[config.mk]
export PLATFORM = asap7
export DESIGN_NAME = ppu_reg_snoop
export DESIGN_NICKNAME = d
export VERILOG_FILES = /design/src/rtl/snes_ppu_pkg.sv /design/src/rtl/sync_edge.sv /design/src/rtl/ppu_reg_snoop.sv
export SDC_FILE = /design/constraint.sdc
export NUM_CORES = 1
export LEC_CHECK = 0
export BUFFER_PORTS_ARGS = -buffer_cell BUFx3_ASAP7_75t_R
export CORE_MARGIN = 1.5
export CORE_UTILIZATION = 55
export CORNER = BC
export CTS_CLUSTER_DIAMETER = 25
export DETAILED_ROUTE_END_ITERATION = 8
export PLACE_DENSITY = 0.8
export RECOVER_POWER = 25
export SYNTH_ARGS = -nofsm -noshare
export SYNTH_HDL_FRONTEND = slang
export SYNTH_SLANG_ARGS = --single-unit
[constraint.sdc]
# times in ps, capacitances in fF
create_clock -name CLK_i -period 410 [get_ports CLK_i]
set_input_delay 82 -clock CLK_i [delete_from_list [all_inputs] [get_ports CLK_i]]
set_output_delay 82 -clock CLK_i [all_outputs]
set_load 1 [all_outputs]
[src/rtl/snes_ppu_pkg.sv]
// Shared SNES PPU definitions: B-bus register addresses, snooper FSM states and
// the shadow/frame register layouts used by ppu_reg_snoop.
package snes_ppu_pkg;

  localparam logic [7:0] PPU_INIDISP = 8'h00;
  localparam logic [7:0] PPU_BGMODE  = 8'h05;
  localparam logic [7:0] PPU_M7SEL   = 8'h1A;
  localparam logic [7:0] PPU_SETINI  = 8'h33;

  localparam logic [3:0] BRIGHT_RST = 4'hF;

  typedef enum logic [1:0] {
    ST_IDLE   = 2'd0,
    ST_LOW    = 2'd1,
    ST_COMMIT = 2'd2
  } ppu_state_e;

  typedef struct packed {
    logic [7:0] addr;
    logic [7:0] data;
  } bbus_t;

  typedef struct packed {
    logic [3:0] bright;
    logic       blank;
    logic [2:0] bgmode;
    logic [1:0] m7sel;
    logic       mode7_over;
    logic       interlace;
    logic       overscan;
  } shadow_t;

  typedef struct packed {
    logic [3:0] bright;
    logic       blank;
    logic       mode7_over;
    logic       overscan;
  } frame_t;

  localparam shadow_t SHADOW_RST = '{BRIGHT_RST, 1'b0, 3'd0, 2'd0, 1'b0, 1'b0, 1'b0};
  localparam frame_t  FRAME_RST  = '{BRIGHT_RST, 1'b0, 1'b0, 1'b0};

  // Mode 7 fills the screen and the outside area is transparent: the OSD must go over it.
  function automatic logic mode7_over(input logic [2:0] bgmode, input logic [1:0] m7sel);
    return (bgmode == 3'd7) && m7sel[1] && !m7sel[0];
  endfunction

  function automatic frame_t frame_of(input shadow_t s);
    frame_t f;
    f.bright     = s.bright;
    f.blank      = s.blank;
    f.mode7_over = s.mode7_over;
    f.overscan   = s.overscan;
    return f;
  endfunction

endpackage

[src/rtl/sync_edge.sv]
// Three-flop synchronizer for one asynchronous level, with registered-history
// rise/fall detection between the second and third stages.
module sync_edge #(
  parameter logic RST_VAL = 1'b0
) (
  input  logic clk,
  input  logic rst_n,
  input  logic async_i,
  output logic lvl_o,
  output logic rise_o,
  output logic fall_o
);

  logic [2:0] sync_q, sync_d;

  always_comb sync_d = {sync_q[1:0], async_i};

  // NOTE: non-blocking assignments so each stage takes its neighbour's pre-edge value.
  always_ff @(posedge clk) begin
    if (!rst_n) sync_q <= {3{RST_VAL}};
    else        sync_q <= sync_d;
  end

  assign lvl_o  = sync_q[1];
  assign rise_o =  sync_q[1] & ~sync_q[2];
  assign fall_o = ~sync_q[1] &  sync_q[2];

endmodule

[src/rtl/ppu_reg_snoop.sv]
// Passive SNES PPU B-bus snooper: filters /PAWR glitches, decodes INIDISP, BGMODE,
// M7SEL and SETINI into live and VBLANK-latched settings for the RGB/OSD stage.
module ppu_reg_snoop
  import snes_ppu_pkg::*;
#(
  parameter int MIN_LOW = 3,
  parameter int CNT_W   = 16
) (
  input  logic             CLK_i,
  input  logic             NRST_i,
  input  logic             PAWR_i,
  input  logic [7:0]       PADDRESS_i,
  input  logic [7:0]       DATA_i,
  input  logic             VBLANK_i,
  output logic [3:0]       brightness_o,
  output logic             blank_o,
  output logic             mode7_over_o,
  output logic             interlace_o,
  output logic             overscan_o,
  output logic [3:0]       f_brightness_o,
  output logic             f_blank_o,
  output logic             f_mode7_over_o,
  output logic             f_overscan_o,
  output logic             wr_stb_o,
  output logic [CNT_W-1:0] wr_cnt_o,
  output logic [CNT_W-1:0] glitch_cnt_o
);

  localparam int              LC_W      = $clog2(MIN_LOW + 1);
  localparam logic [LC_W-1:0] MIN_LOW_C = LC_W'(MIN_LOW);

  logic pawr_lvl, pawr_rise, pawr_fall;
  logic vb_lvl, vb_rise, vb_fall;

  sync_edge #(.RST_VAL(1'b1)) u_pawr_sync (
    .clk    (CLK_i),
    .rst_n  (NRST_i),
    .async_i(PAWR_i),
    .lvl_o  (pawr_lvl),
    .rise_o (pawr_rise),
    .fall_o (pawr_fall)
  );

  sync_edge #(.RST_VAL(1'b0)) u_vblank_sync (
    .clk    (CLK_i),
    .rst_n  (NRST_i),
    .async_i(VBLANK_i),
    .lvl_o  (vb_lvl),
    .rise_o (vb_rise),
    .fall_o (vb_fall)
  );

  ppu_state_e       state_q, state_d;
  logic [LC_W-1:0]  lowcnt_q, lowcnt_d;
  logic [1:0]       arm_q, arm_d;
  bbus_t [2:0]      bus_q, bus_d;
  bbus_t            cap_q, cap_d;
  shadow_t          shadow_q, shadow_d;
  frame_t           frame_q, frame_d;
  logic             wr_stb_q, wr_stb_d;
  logic [CNT_W-1:0] wr_cnt_q, wr_cnt_d;
  logic [CNT_W-1:0] glitch_cnt_q, glitch_cnt_d;

  logic armed, start_low, do_capture, do_glitch, do_commit;
  logic unused_ok;

  // The PAWR chain leaves reset all-ones; until real samples reach stage 3 a low
  // strobe would look like a fall, so a strobe already low at release is ignored.
  assign armed = (arm_q == 2'd3);

  always_ff @(posedge CLK_i) begin
    if (!NRST_i) state_q <= ST_IDLE;
    else         state_q <= state_d;
  end

  always_comb begin
    // NOTE: default assignment first, so no path through the block leaves state_d unassigned (no latch).
    state_d = state_q;
    case (state_q)
      ST_IDLE:   if (pawr_fall && armed) state_d = ST_LOW;
      ST_LOW:    if (pawr_rise) state_d = (lowcnt_q >= MIN_LOW_C) ? ST_COMMIT : ST_IDLE;
      ST_COMMIT: state_d = ST_IDLE;
      default:   state_d = ST_IDLE;
    endcase
  end

  always_comb begin
    start_low  = 1'b0;
    do_capture = 1'b0;
    do_glitch  = 1'b0;
    do_commit  = 1'b0;
    case (state_q)
      ST_IDLE:   start_low = pawr_fall && armed;
      ST_LOW: begin
        do_capture = pawr_rise && (lowcnt_q >= MIN_LOW_C);
        do_glitch  = pawr_rise && (lowcnt_q <  MIN_LOW_C);
      end
      ST_COMMIT: do_commit = 1'b1;
      default:   ;
    endcase
  end

  always_comb begin
    arm_d    = armed ? arm_q : arm_q + 2'd1;
    bus_d    = {bus_q[1:0], bbus_t'({PADDRESS_i, DATA_i})};
    cap_d    = do_capture ? bus_q[2] : cap_q;
    wr_stb_d = do_commit;

    lowcnt_d = lowcnt_q;
    if (start_low) begin
      lowcnt_d = LC_W'(1);
    end else if (state_q == ST_LOW && !pawr_lvl && lowcnt_q < MIN_LOW_C) begin
      lowcnt_d = lowcnt_q + LC_W'(1);
    end

    shadow_d = shadow_q;
    if (do_commit) begin
      case (cap_q.addr)
        PPU_INIDISP: begin
          shadow_d.bright = cap_q.data[3:0];
          shadow_d.blank  = cap_q.data[7];
        end
        PPU_BGMODE:  shadow_d.bgmode = cap_q.data[2:0];
        PPU_M7SEL:   shadow_d.m7sel  = cap_q.data[7:6];
        PPU_SETINI: begin
          shadow_d.interlace = cap_q.data[0];
          shadow_d.overscan  = cap_q.data[2];
        end
        default: ;
      endcase
      shadow_d.mode7_over = mode7_over(shadow_d.bgmode, shadow_d.m7sel);
    end

    // Snapshot the pre-edge live value: a commit on this same edge waits a frame.
    frame_d = vb_rise ? frame_of(shadow_q) : frame_q;

    wr_cnt_d = do_commit ? wr_cnt_q + CNT_W'(1) : wr_cnt_q;

    glitch_cnt_d = glitch_cnt_q;
    if (do_glitch && glitch_cnt_q != '1) glitch_cnt_d = glitch_cnt_q + CNT_W'(1);
  end

  always_ff @(posedge CLK_i) begin
    if (!NRST_i) begin
      arm_q        <= 2'd0;
      lowcnt_q     <= '0;
      bus_q        <= '0;
      cap_q        <= '0;
      shadow_q     <= SHADOW_RST;
      frame_q      <= FRAME_RST;
      wr_stb_q     <= 1'b0;
      wr_cnt_q     <= '0;
      glitch_cnt_q <= '0;
    end else begin
      arm_q        <= arm_d;
      lowcnt_q     <= lowcnt_d;
      bus_q        <= bus_d;
      cap_q        <= cap_d;
      shadow_q     <= shadow_d;
      frame_q      <= frame_d;
      wr_stb_q     <= wr_stb_d;
      wr_cnt_q     <= wr_cnt_d;
      glitch_cnt_q <= glitch_cnt_d;
    end
  end

  assign unused_ok = ^{vb_lvl, vb_fall, cap_q.data[5:4]};

  assign brightness_o   = shadow_q.bright;
  assign blank_o        = shadow_q.blank;
  assign mode7_over_o   = shadow_q.mode7_over;
  assign interlace_o    = shadow_q.interlace;
  assign overscan_o     = shadow_q.overscan;
  assign f_brightness_o = frame_q.bright;
  assign f_blank_o      = frame_q.blank;
  assign f_mode7_over_o = frame_q.mode7_over;
  assign f_overscan_o   = frame_q.overscan;
  assign wr_stb_o       = wr_stb_q;
  assign wr_cnt_o       = wr_cnt_q;
  assign glitch_cnt_o   = glitch_cnt_q;

endmodule

# Word-level counts from Yosys, hierarchy flattened
# Index checks and enable logic that the tools add are counted.
dict set report totals {
  regBits 129
  input_bits 20
  output_inout_bits 48
  elab_cells 82
}
dict set report classes {
  addsub 4
  order_cmp 2
  eq_ne 10
  muxes 14
  bitwise 7
  n_reduce_logical 17
}
# op n
set ops {}
lappend ops {{$add A16 B1 Y16 const B} 2}
lappend ops {{$ne A16 B16 Y1 const B} 1}
lappend ops {{$mux W2} 5}
lappend ops {{$eq A8 B3 Y1 const B} 1}
lappend ops {{$eq A8 B5 Y1 const B} 1}
lappend ops {{$eq A8 B6 Y1 const B} 1}
lappend ops {{$logic_and A1 B1 Y1} 8}
lappend ops {{$logic_not A8 Y1} 1}
lappend ops {{$mux W1} 6}
lappend ops {{$mux W3} 2}
lappend ops {{$reduce_and A2 Y1} 3}
lappend ops {{$add A2 B1 Y2 const B} 2}
lappend ops {{$eq A2 B2 Y1 const B} 2}
lappend ops {{$ne A2 B2 Y1 const B} 2}
lappend ops {{$not A1 Y1} 4}
lappend ops {{$pmux W2 S2} 1}
lappend ops {{$and A1 B1 Y1} 3}
lappend ops {{$eq A3 B3 Y1 const B} 1}
lappend ops {{$eq A2 B1 Y1 const B} 1}
lappend ops {{$ge A2 B2 Y1 const B} 1}
lappend ops {{$logic_not A1 Y1} 2}
lappend ops {{$logic_not A2 Y1} 1}
lappend ops {{$lt A2 B2 Y1 const B} 1}
lappend ops {{$reduce_bool A2 Y1} 1}
lappend ops {{$reduce_or A2 Y1} 1}

# Longest topological paths before layout
# Gate-level depths: netlist of run 1.
dict set report depth {
  depth_word 6
  depth_mapped 7
  ltp_nobuf 6
}

# Cells and area by module
# Synthesis of run 1 repeated with hierarchy kept, for this count alone.
dict set report unflattened {
  cells_unflattened 499
  area_unflattened_um2 67.899
}
# module n_inst cells_per_inst area_per_inst_um2 seq_area_each_um2
set by_module_without_submodules {}
lappend by_module_without_submodules {ppu_reg_snoop 1 479 64.837 33.534}
lappend by_module_without_submodules {{sync_edge (u_vblank_sync)} 1 10 1.560 0.875}
lappend by_module_without_submodules {{sync_edge (u_pawr_sync)} 1 10 1.502 0.875}

# Worst setup path before layout of run 1
# No wires, ideal clock.
dict set report synth_path {
  kind {register -> register}
  startpoint {register state_q[1]}
  endpoint {register glitch_cnt_q[13], in the netlist glitch_cnt_o[13]}
  setup_ps 15.2
  t_arrival_ps 212.1
  t_required_ps 394.8
  path_slack_ps 182.7
  stages_incl_launch_ff 8
  path_buffers 1
  synth_period_minus_slack_ps 227.3
  path_cell_list {DFFHQNx1 -> INVx2 -> OR5x1 -> OR4x1 -> BUFx3 -> OR4x1 -> OAI21x1 -> AND3x2}
}
dict set report synth_between {
  elab_chain_cells 3
}
# element line_no
set synth_lines {}
lappend synth_lines {{start, declared} ppu_reg_snoop.sv:53} ;# ppu_state_e state_q, state_d;
lappend synth_lines {{start signal, assigned} ppu_reg_snoop.sv:73} ;# else state_q <= state_d;
lappend synth_lines {{$eq A2 B1 Y1} ppu_reg_snoop.sv:92} ;# case (state_q)
lappend synth_lines {{$mux W1} ppu_reg_snoop.sv:92}
lappend synth_lines {{$logic_and A1 B1 Y1} ppu_reg_snoop.sv:140} ;# if (do_glitch && glitch_cnt_q != '1) glitch_cnt_d = glitch_cnt_q + CNT_W'(1);
lappend synth_lines {{end signal, assigned} ppu_reg_snoop.sv:163} ;# glitch_cnt_q <= glitch_cnt_d;
lappend synth_lines {{end, declared} ppu_reg_snoop.sv:62} ;# logic [CNT_W-1:0] glitch_cnt_q, glitch_cnt_d;
# No other way between the ends.
# A chain may end at the register's enable or synchronous reset.

# Final worst setup path of run 1
dict set report layout_path {
  startpoint {register state_q[1]}
  endpoint {register glitch_cnt_q[10], in the netlist glitch_cnt_o[10]}
}
# Same word-level chain as after synthesis.

==> results of run 1 <==
stage by stage:
step	instances	hold slack [ps]
after floorplan	493	30.4
after global placement	617	30.8
after detailed placement	617	30.9
after CTS	648	28.7
after global routing	648	28.3
final	648	28.0
cell type report:
class                           instances  area [um^2]  area share, %
Sequential cell                       121         35.3           44.1
Multi-Input combinational cell        266         26.2           32.8
Timing Repair Buffer                   68         5.92           7.40
Clock buffer                           24         5.86           7.33
Inverter                               82         3.63           4.54
Tap cell                               80         2.33           2.92
Clock inverter                          7        0.714          0.893
registers in the layout, summed over array words and instances (netlist names), 2 cells and up:
name	flops
f_brightness_o	4
lowcnt_q	2
arm_q	2
shadow_q	5
glitch_cnt_o	16
u_pawr_sync.sync_q	3
bus_d	28
wr_cnt_o	16
u_vblank_sync.sync_q	3
brightness_o	4
state_q	2
bus_q	14
cap_q	14
worst paths after layout:
| kind | start | endpoint | cells past startpoint |
|---|---|---|---|
| min | u_pawr_sync.sync_q[0] | u_pawr_sync.sync_q[1] | 1 |
| min reg2reg | u_pawr_sync.sync_q[0] | u_pawr_sync.sync_q[1] | 1 |
| max reg2reg | state_q[1] | glitch_cnt_o[10] | 6 |
| max | state_q[1] | glitch_cnt_o[10] | 6 |
cell usage after synthesis:
cell,n
AOI21x1,2
NAND3x1,1
AND4x1,5
NOR2x1,39
DFFHQNx1,121
AND3x2,2
OA21x2,8
AO21x1,22
OA211x2,26
OR2x2,6
OR5x1,10
XNOR2x1,4
AND2x2,30
INVx2,1
AO31x2,1
AND2x4,1
OR4x1,11
INVx1,80
BUFx2,22
AND3x1,25
NAND2x1,44
BUFx3,1
OAI21x1,9
OR3x1,10
XNOR2x2,7
INVx3,1
OR4x2,1
BUFx6f,1
AND5x1,2
worst max-delay path: stages, from the launching register on:
cell      delay, ps
DFFHQNx1         52
INVx2            17
OR5x1            41
OR4x1            46
OR4x1            41
OAI21x1          11
OA211x2          20
cells by family (layout without fill, tap and decap cells):
kind of cell              Yosys count  count (layout)  share of synthesized area, %
DFF                               121             121                          52.7
and+or+nand+nor                   187             187                          25.6
AOI/OAI and AO/OA                  68              68                          10.9
xor gates and xnor gates           11              11                          2.72
buffers and inverters             106             181                          8.16
report_power, final:
part	switching (uW)	leakage [uW]	internal, uW
Combinational	13.3	0.0277	12.8
Clock	205	0.00633	424
Sequential	3.83	0.0194	453
cell usage in the layout, fill, tap and decap left out, types with 2 or more instances in the layout:
master / netlist / routed
NOR2x1: 39 / 39
AND5x1: 2 / 2
INVx3: 1 / 3
XNOR2x2: 7 / 7
OR3x1: 10 / 10
OA21x2: 8 / 8
AO21x1: 22 / 22
OR2x2: 6 / 6
BUFx24: 0 / 5
INVx1: 80 / 80
OAI21x1: 9 / 9
OR4x1: 11 / 11
OR5x1: 10 / 10
DFFHQNx1: 121 / 121
AND3x1: 25 / 25
AOI21x1: 2 / 2
AND4x1: 5 / 5
OA211x2: 26 / 26
AND2x2: 30 / 30
XNOR2x1: 4 / 4
BUFx2: 22 / 3
BUFx3: 1 / 66
AND3x2: 2 / 2
BUFx10: 0 / 16
NAND2x1: 44 / 44
INVx6: 0 / 4
per-layer routing:
metal  vias up  part of all wire, %  wire length, um
M1        1708                    -                -
M6           0                    0                0
M4          49                  7.6               74
M7           -                    0                0
M3         165                   49              475
M5           0                  3.6               35
M2        2041                   40              391
==> impl_metrics.json, run 1 <==
{
  "cts_root_buf": "BUFx4",
  "drt_iter0_markers": 140,
  "synth_area_leaders": "DFFHQNx1, NAND2x1, INVx1",
  "period_minus_slack_ps": 242,
  "synth-seq-cells": 121,
  "clockBufferDepth": 2,
  "ys_types": 29,
  "cts_resized": 0,
  "grt_use_total_pct": 6.46,
  "placed_area_um2": 73.4,
  "syn-cell-area_um2": 67.0,
  "p_leak_uw": 0.0534,
  "status": "completed",
  "die_h_um": 14.0,
  "fin_crit_sh_pct": 59.1,
  "max-slew-margin-rel_pct": 29.5,
  "timing.final.ws_setup_ps": 168,
  "wl_per_cell_um": 1.51,
  "cts_tree": "done",
  "place.gp.congestion": 0.526,
  "n_fill_cell": 586,
  "route.vias.total": 3963,
  "arrival_ps": 292,
  "die_w_um": 14.0,
  "via_per_inst": 6.12,
  "rows": 40,
  "endpoint_kind": "flip-flop",
  "avgSynthCellArea_um2": 0.136,
  "antennaDiodeCount": 0,
  "cap_violations": 0,
  "core_um2": 119,
  "drv_slew": 0,
  "firstDrtPassIters": 4,
  "finClkSkew_ps": 4.24,
  "finalHoldViolCount": 0,
  "drive_above_1_share_pct": 32.2,
  "path_class": "flip-flop to flip-flop",
  "place.port_buffers": 65,
  "power.density_mw_per_mm2": 13900,
  "setup-tns-final_ps": 0,
  "cts_setup_buffers": 0,
  "r2r_setup_slack_ps": 168,
  "cts_sinks": 121,
  "setup_viol": 0,
  "grt_overflow": 0,
  "rsz0062_at_grt": "no",
  "cp.required_ps": 460,
  "drc": 0,
  "utilization_pct": 67.2,
  "postSynthCellCount": 493,
  "hold_buffers": 0,
  "grt_pass1_vias": 3906,
  "hold_class": "flip-flop to flip-flop",
  "nNetsFinal": 576,
  "max_freq_mhz": 4120,
  "worst-path-max-fanout": 8,
  "netlist.area_leader.share_pct": 52.7,
  "ir_drop_uv": 6750,
  "postRouteAntennaNets": 0,
  "routed_wl_um": 976,
  "grt_util_m3_pct": 12.6,
  "synth-seq-area-share_pct": 52.7,
  "clk_pin_slew_ps": 12,
  "syn-num-nets": 513,
  "fin_area_um2": 80.0,
  "dp_hpwl_um": 682,
  "dieArea_um2": 197,
  "ys.warnings.count": 1,
  "cts_made_buffers": 17,
  "htreeDepth": 4,
  "area_delta_synth_final_pct": 19.4,
  "synth_largest_area_cell": "DFFHQNx1",
  "pin_count": 68,
  "tightest_slew_ps": 226,
  "grt_max_degree": 85,
  "grt_use_m4_pct": 2.84,
  "grt_util_m2_pct": 13.6,
  "grt_pass1_wl_um": 1700,
  "power_uw": 1110,
  "start_kind": "flip-flop",
  "dpl_worst_slack_ps": 168,
  "grt-busiest-layer": "M2",
  "insertion_delay_ps": 61,
  "start_util_pct": 56.3
}
Note: power is estimated with default switching activity, not from simulation.
==> run 2, diff against run 1 <==
ABC_AREA = 1   (was default)
CORE_UTILIZATION = 53   (was 55)
clock period = 220 ps   (was 410 ps; I/O delays follow)
==> impl_metrics.json, run 2 <==
{
  "cap_violations": 0,
  "syn-num-nets": 576,
  "start_util_pct": 53.8,
  "routed-wl-m4_um": 73,
  "firstDrtPassIters": 3,
  "grt_use_total_pct": 6.46,
  "m3_length_um": 527,
  "clockBufferDepth": 2,
  "final_common_cell": "DFFHQNx1",
  "period_minus_slack_ps": 198,
  "yosys.area_share.xor_xnor_pct": 0.438,
  "dieArea_um2": 218,
  "cp.required_ps": 276,
  "postSynthCellCount": 556,
  "synth_compound_area_share_pct": 15.2,
  "endpoint_kind": "flip-flop",
  "drv_slew": 0,
  "power.density_mw_per_mm2": 23200,
  "wl_m2_um": 437,
  "finClkSkew_ps": 4.48,
  "max_freq_mhz": 5060,
  "clockPowerShare_pct": 54.8,
  "nNetsFinal": 661,
  "antennaDiodeCount": 0,
  "synth.most_common_cell": "DFFHQNx1",
  "hold_class": "input pin to flip-flop",
  "path_class": "flip-flop to flip-flop",
  "syn-cell-area_um2": 73.2,
  "worst-path-max-fanout": 8,
  "grt_overflow": 0,
  "clk_pin_slew_ps": 12,
  "finalHoldViolCount": 0,
  "p_sw_share_pct": 20.6,
  "rows": 43,
  "synthArstFlopShare_pct": 0,
  "postRouteAntennaNets": 0,
  "synth-seq-cells": 121,
  "core_um2": 136,
  "p_seq_share_pct": 41.9,
  "max-slew-margin-rel_pct": 66.4,
  "cts_made_buffers": 17,
  "avgSynthCellArea_um2": 0.132,
  "synth_largest_area_cell": "DFFHQNx1",
  "htreeDepth": 4,
  "synth-seq-area-share_pct": 48.2,
  "cts_root_buf": "BUFx4",
  "tightest_slew_ps": 108,
  "route.vias.total": 4307,
  "place.gp.congestion": 0.506,
  "synth_top_cells_by_count": "DFFHQNx1, INVx1, NOR2x1",
  "synth-simple-area-share_pct": 27.8,
  "largest_reg_flops": 28,
  "place.port_buffers": 65,
  "wl_per_cell_um": 1.44,
  "drc": 0,
  "switchingPower_uw": 421,
  "drive_above_1_share_pct": 32.4,
  "via_per_inst": 5.82,
  "grt_pass1_vias": 4296,
  "p_int_uw": 1620,
  "dpl.cell_count": 692,
  "status": "completed",
  "synth_area_leaders": "DFFHQNx1, NOR2x1, NAND2x1",
  "yosys.area_share.adder_pct": 0,
  "area_delta_synth_final_pct": 20.2,
  "drt_iter0_markers": 92,
  "die_h_um": 14.8,
  "setup-tns-final_ps": 0,
  "grt_max_degree": 39,
  "insertion_delay_ps": 62,
  "start_kind": "flip-flop",
  "grt_pass1_wl_um": 1830,
  "comb_power_share_pct": 3.4,
  "mostFrequentLayoutCells": "DFFHQNx1, INVx1, NOR2x1",
  "setup_viol": 0,
  "dp_hpwl_um": 790,
  "ys_types": 29,
  "arrival_ps": 254,
  "rsz0062_at_grt": "no",
  "ys.warnings.count": 1,
  "fin_crit_sh_pct": 89.8,
  "die_w_um": 14.8,
  "netlist.area_leader.share_pct": 48.2,
  "cts_resized": 0,
  "p_leak_uw": 0.0566,
  "synth_comb_area_leader": "simple AND/OR/NAND/NOR gates",
  "ir_drop_uv": 8370,
  "ys.flop_type": "DFFHQNx1",
  "cts_sinks": 121,
  "cts_tree": "done",
  "routed_wl_um": 1070,
  "final_cells": 740,
  "pin_count": 68,
  "n_fill_cell": 661
}
-- run 2: routing by layer --
metal	up-vias	GRT usage (%)	share of wire [%]
M1	1894	-	-
M2	2235	13.0	41
M3	139	13.1	49
M4	39	3.01	6.8
M5	0	2.53	2.9
M6	0	0	0
M7	-	0	0
-- run 2: timing repair --
item / 4_1_cts / 5_1_grt
endpoints found under the setup margin: 0 / 0
setup buffers: 0 / 0
hold buffers: 16 / 0
hold endpoints to repair: 16 / 0
-- run 2: path summary, 6_finish.rpt --
kind         slack, ps               to  cells past startpoint             from
max                 22  glitch_cnt_o[1]                      8  glitch_cnt_o[0]
min                  4        bus_d[24]                      3    PADDRESS_i[0]
max reg2reg         22  glitch_cnt_o[1]                      8  glitch_cnt_o[0]
min reg2reg         31        bus_d[39]                      1        bus_d[23]
-- run 2: logic make-up (layout without fill, tap and decap cells) --
group | after synthesis | count (layout)
compound gates | 103 | 103
buf+inv | 118 | 216
simple gates | 212 | 212
flops | 121 | 121
xor+xnor | 2 | 2
-- run 2: metrics by stage --
stage	utilization, %	power [uW]	worst slack (ps)	instance area [um^2]	hold slack, ps
global placement	59.2	941	19.1	80.5	31.4
finish	64.7	2040	22.3	88.0	4.20
CTS	64.8	2050	22.3	88.2	3.02
detailed placement	59.2	943	17.5	80.5	31.0
global route	64.7	2090	14.6	88.0	0.759
floorplan	-	926	31.3	73.2	30.4
-- run 2: worst max-delay path: stages, from the launching register on --
cell and delay [ps]:
DFFHQNx1 48, NOR2x2 20, NAND3x2 18, NOR2x2 16, AOI21x1 24, BUFx6f 24, NAND2x2 8, NAND2x1 8
AND3x2 21
-- run 2: layout make-up --
| class | count | area, um^2 | area share, % |
|---|---|---|---|
| inverters | 94 | 4.24 | 4.82 |
| clock buffers | 24 | 5.50 | 6.24 |
| multi-input cells | 317 | 31.8 | 36.2 |
| repair buffers | 90 | 7.70 | 8.74 |
| well taps | 86 | 2.51 | 2.85 |
| flip-flops and latches | 121 | 35.3 | 40.1 |
| clock inverters | 8 | 0.977 | 1.11 |
-- run 2: power groups by stage --
stage                     combinational, uW  clock [uW]  sequential (uW)
after floorplan                        47.7           0              878
after global placement                 62.4           0              879
after detailed placement               63.3           0              879
after CTS                              69.9        1130              855
after global routing                   72.5        1160              855
final                                  68.8        1120              854
==> run 3, diff against run 2 <==
ABC_AREA = default   (was 1)
CORE_UTILIZATION = 54   (was 53)
CTS_BUF_LIST = BUFx2_ASAP7_75t_R   (was default)
PLACE_DENSITY = 0.82   (was 0.8)
==> impl_metrics.json, run 3 (synthesis results as in run 1) <==
{
  "antennaDiodeCount": 0,
  "grt_use_total_pct": 6.52,
  "cp_slowest_stage_delay_ps": 44,
  "setup_viol": 0,
  "drv_slew": 0,
  "drive_above_1_share_pct": 38.7,
  "worst-path-max-fanout": 8,
  "route.vias.total": 4216,
  "placed_area_um2": 75.7,
  "p_leak_uw": 0.0543,
  "area_delta_synth_final_pct": 20.3,
  "pin_count": 68,
  "cts_sinks": 121,
  "core_um2": 120,
  "arrival_ps": 264,
  "drc": 0,
  "place.gp.congestion": 0.526,
  "crit_path_cell_trace": "NOR2x1 > OR5x1 > OR4x2 > OR4x1 > OAI21x1 > AND3x2",
  "clk_pin_slew_ps": 25,
  "largest_reg_flops": 28,
  "drt_iter0_markers": 117,
  "fin_area_um2": 80.6,
  "tightest_slew_ps": 111,
  "htreeDepth": 4,
  "cpMaxStageDelayCell": "DFFHQNx1",
  "cts_made_buffers": 17,
  "cts_tree": "done",
  "via_per_inst": 5.98,
  "rows": 40,
  "max_freq_mhz": 4670,
  "mostFrequentLayoutCells": "DFFHQNx1, BUFx3, INVx1",
  "routed-wl-m4_um": 90,
  "utilization_pct": 67.1,
  "grt_pass1_vias": 3996,
  "final_common_cell": "DFFHQNx1",
  "dieArea_um2": 200,
  "status": "completed",
  "die_h_um": 14.1,
  "period_minus_slack_ps": 214,
  "max-slew-margin-rel_pct": 65.2,
  "postRouteAntennaNets": 0,
  "routed_wl_um": 1010,
  "cts_root_buf": "BUFx2",
  "n_fill_cell": 571,
  "wl_m2_um": 398,
  "grt_pass1_wl_um": 1700,
  "fin_crit_sh_pct": 97.2,
  "ir_drop_uv": 8270,
  "cp.required_ps": 270,
  "nNetsFinal": 632,
  "wl_per_cell_um": 1.43,
  "insertion_delay_ps": 60,
  "hold_class": "input pin to flip-flop",
  "power.density_mw_per_mm2": 17400,
  "die_w_um": 14.1,
  "start_util_pct": 55.8,
  "endpoint_kind": "flip-flop",
  "finClkSkew_ps": 6.47,
  "grt_overflow": 0,
  "dp_hpwl_um": 729,
  "start_kind": "flip-flop",
  "finalHoldViolCount": 0,
  "clockBufferDepth": 2,
  "firstDrtPassIters": 4,
  "path_class": "flip-flop to flip-flop",
  "place.port_buffers": 65,
  "rsz0062_at_grt": "no",
  "grt_max_degree": 46,
  "m3_length_um": 480,
  "cap_violations": 0
}
==> run 3: metrics by stage <==
stage               power (uW)  hold WS (ps)  setup TNS [ps]  setup WS, ps  std cells
finish                    1400          5.84               0          6.06        705
global route              1440        0.0181               0         0.646        705
CTS                       1410          3.01               0          4.91        691
detailed placement         927          31.8           -11.3         -5.41        642
global placement           926          30.7           -3.88         -2.92        642
floorplan                  913          30.4           -3.11         -2.97        493
==> run 3: cell type report <==
type	count	area, um^2	area share [%]
Multi-Input combinational cell	266	26.3	32.6
Inverter	82	3.63	4.51
Sequential cell	121	35.3	43.8
Tap cell	80	2.33	2.89
Timing Repair Buffer	124	10.5	13.0
Clock inverter	13	1.20	1.48
Clock buffer	19	1.39	1.72
==> run 3: final timing paths <==
| kind | startpoint | endpoint | slack, ps | depth (start not counted) |
|---|---|---|---|---|
| worst max-delay path | lowcnt_q[1] | glitch_cnt_o[13] | 6 | 6 |
| worst min-delay path | PADDRESS_i[5] | bus_d[29] | 6 | 3 |
| worst min register to register | u_pawr_sync.sync_q[0] | u_pawr_sync.sync_q[1] | 28 | 1 |
| worst max register to register | lowcnt_q[1] | glitch_cnt_o[13] | 6 | 6 |
==> run 3: timing repair <==
| item | 4_1_cts | 5_1_grt |
|---|---|---|
| resized for setup | 1 | 1 |
| gates cloned | 0 | 0 |
| setup buffers | 1 | 1 |
| endpoints found under the setup margin | 2 | 1 |
| endpoints found under the hold margin | 16 | 13 |
| hold buffers | 16 | 13 |
==> run 3: routing by layer <==
layer  share of wire (%)  GRT usage [%]  vias to the layer above
M7                     0              0                        -
M6                     0              0                        0
M5                   3.8           2.78                        0
M4                   8.9           2.96                       49
M3                    48           12.6                      179
M2                    40           13.7                     2169
M1                     -              -                     1819
==> run 3: power breakdown <==
group / switching, uW / leakage [uW] / internal [uW]
clock network: 343 / 0.00174 / 157
registers: 6.56 / 0.0194 / 836
logic: 29.3 / 0.0331 / 32.7
==> run 3: critical path, delay by kind of cell, from the launching register on <==
kind             cells  cell delay [ps]
AO/OA/AOI/OAI        1               11
flip-flops           1               44
AND/OR/NAND/NOR      5              149
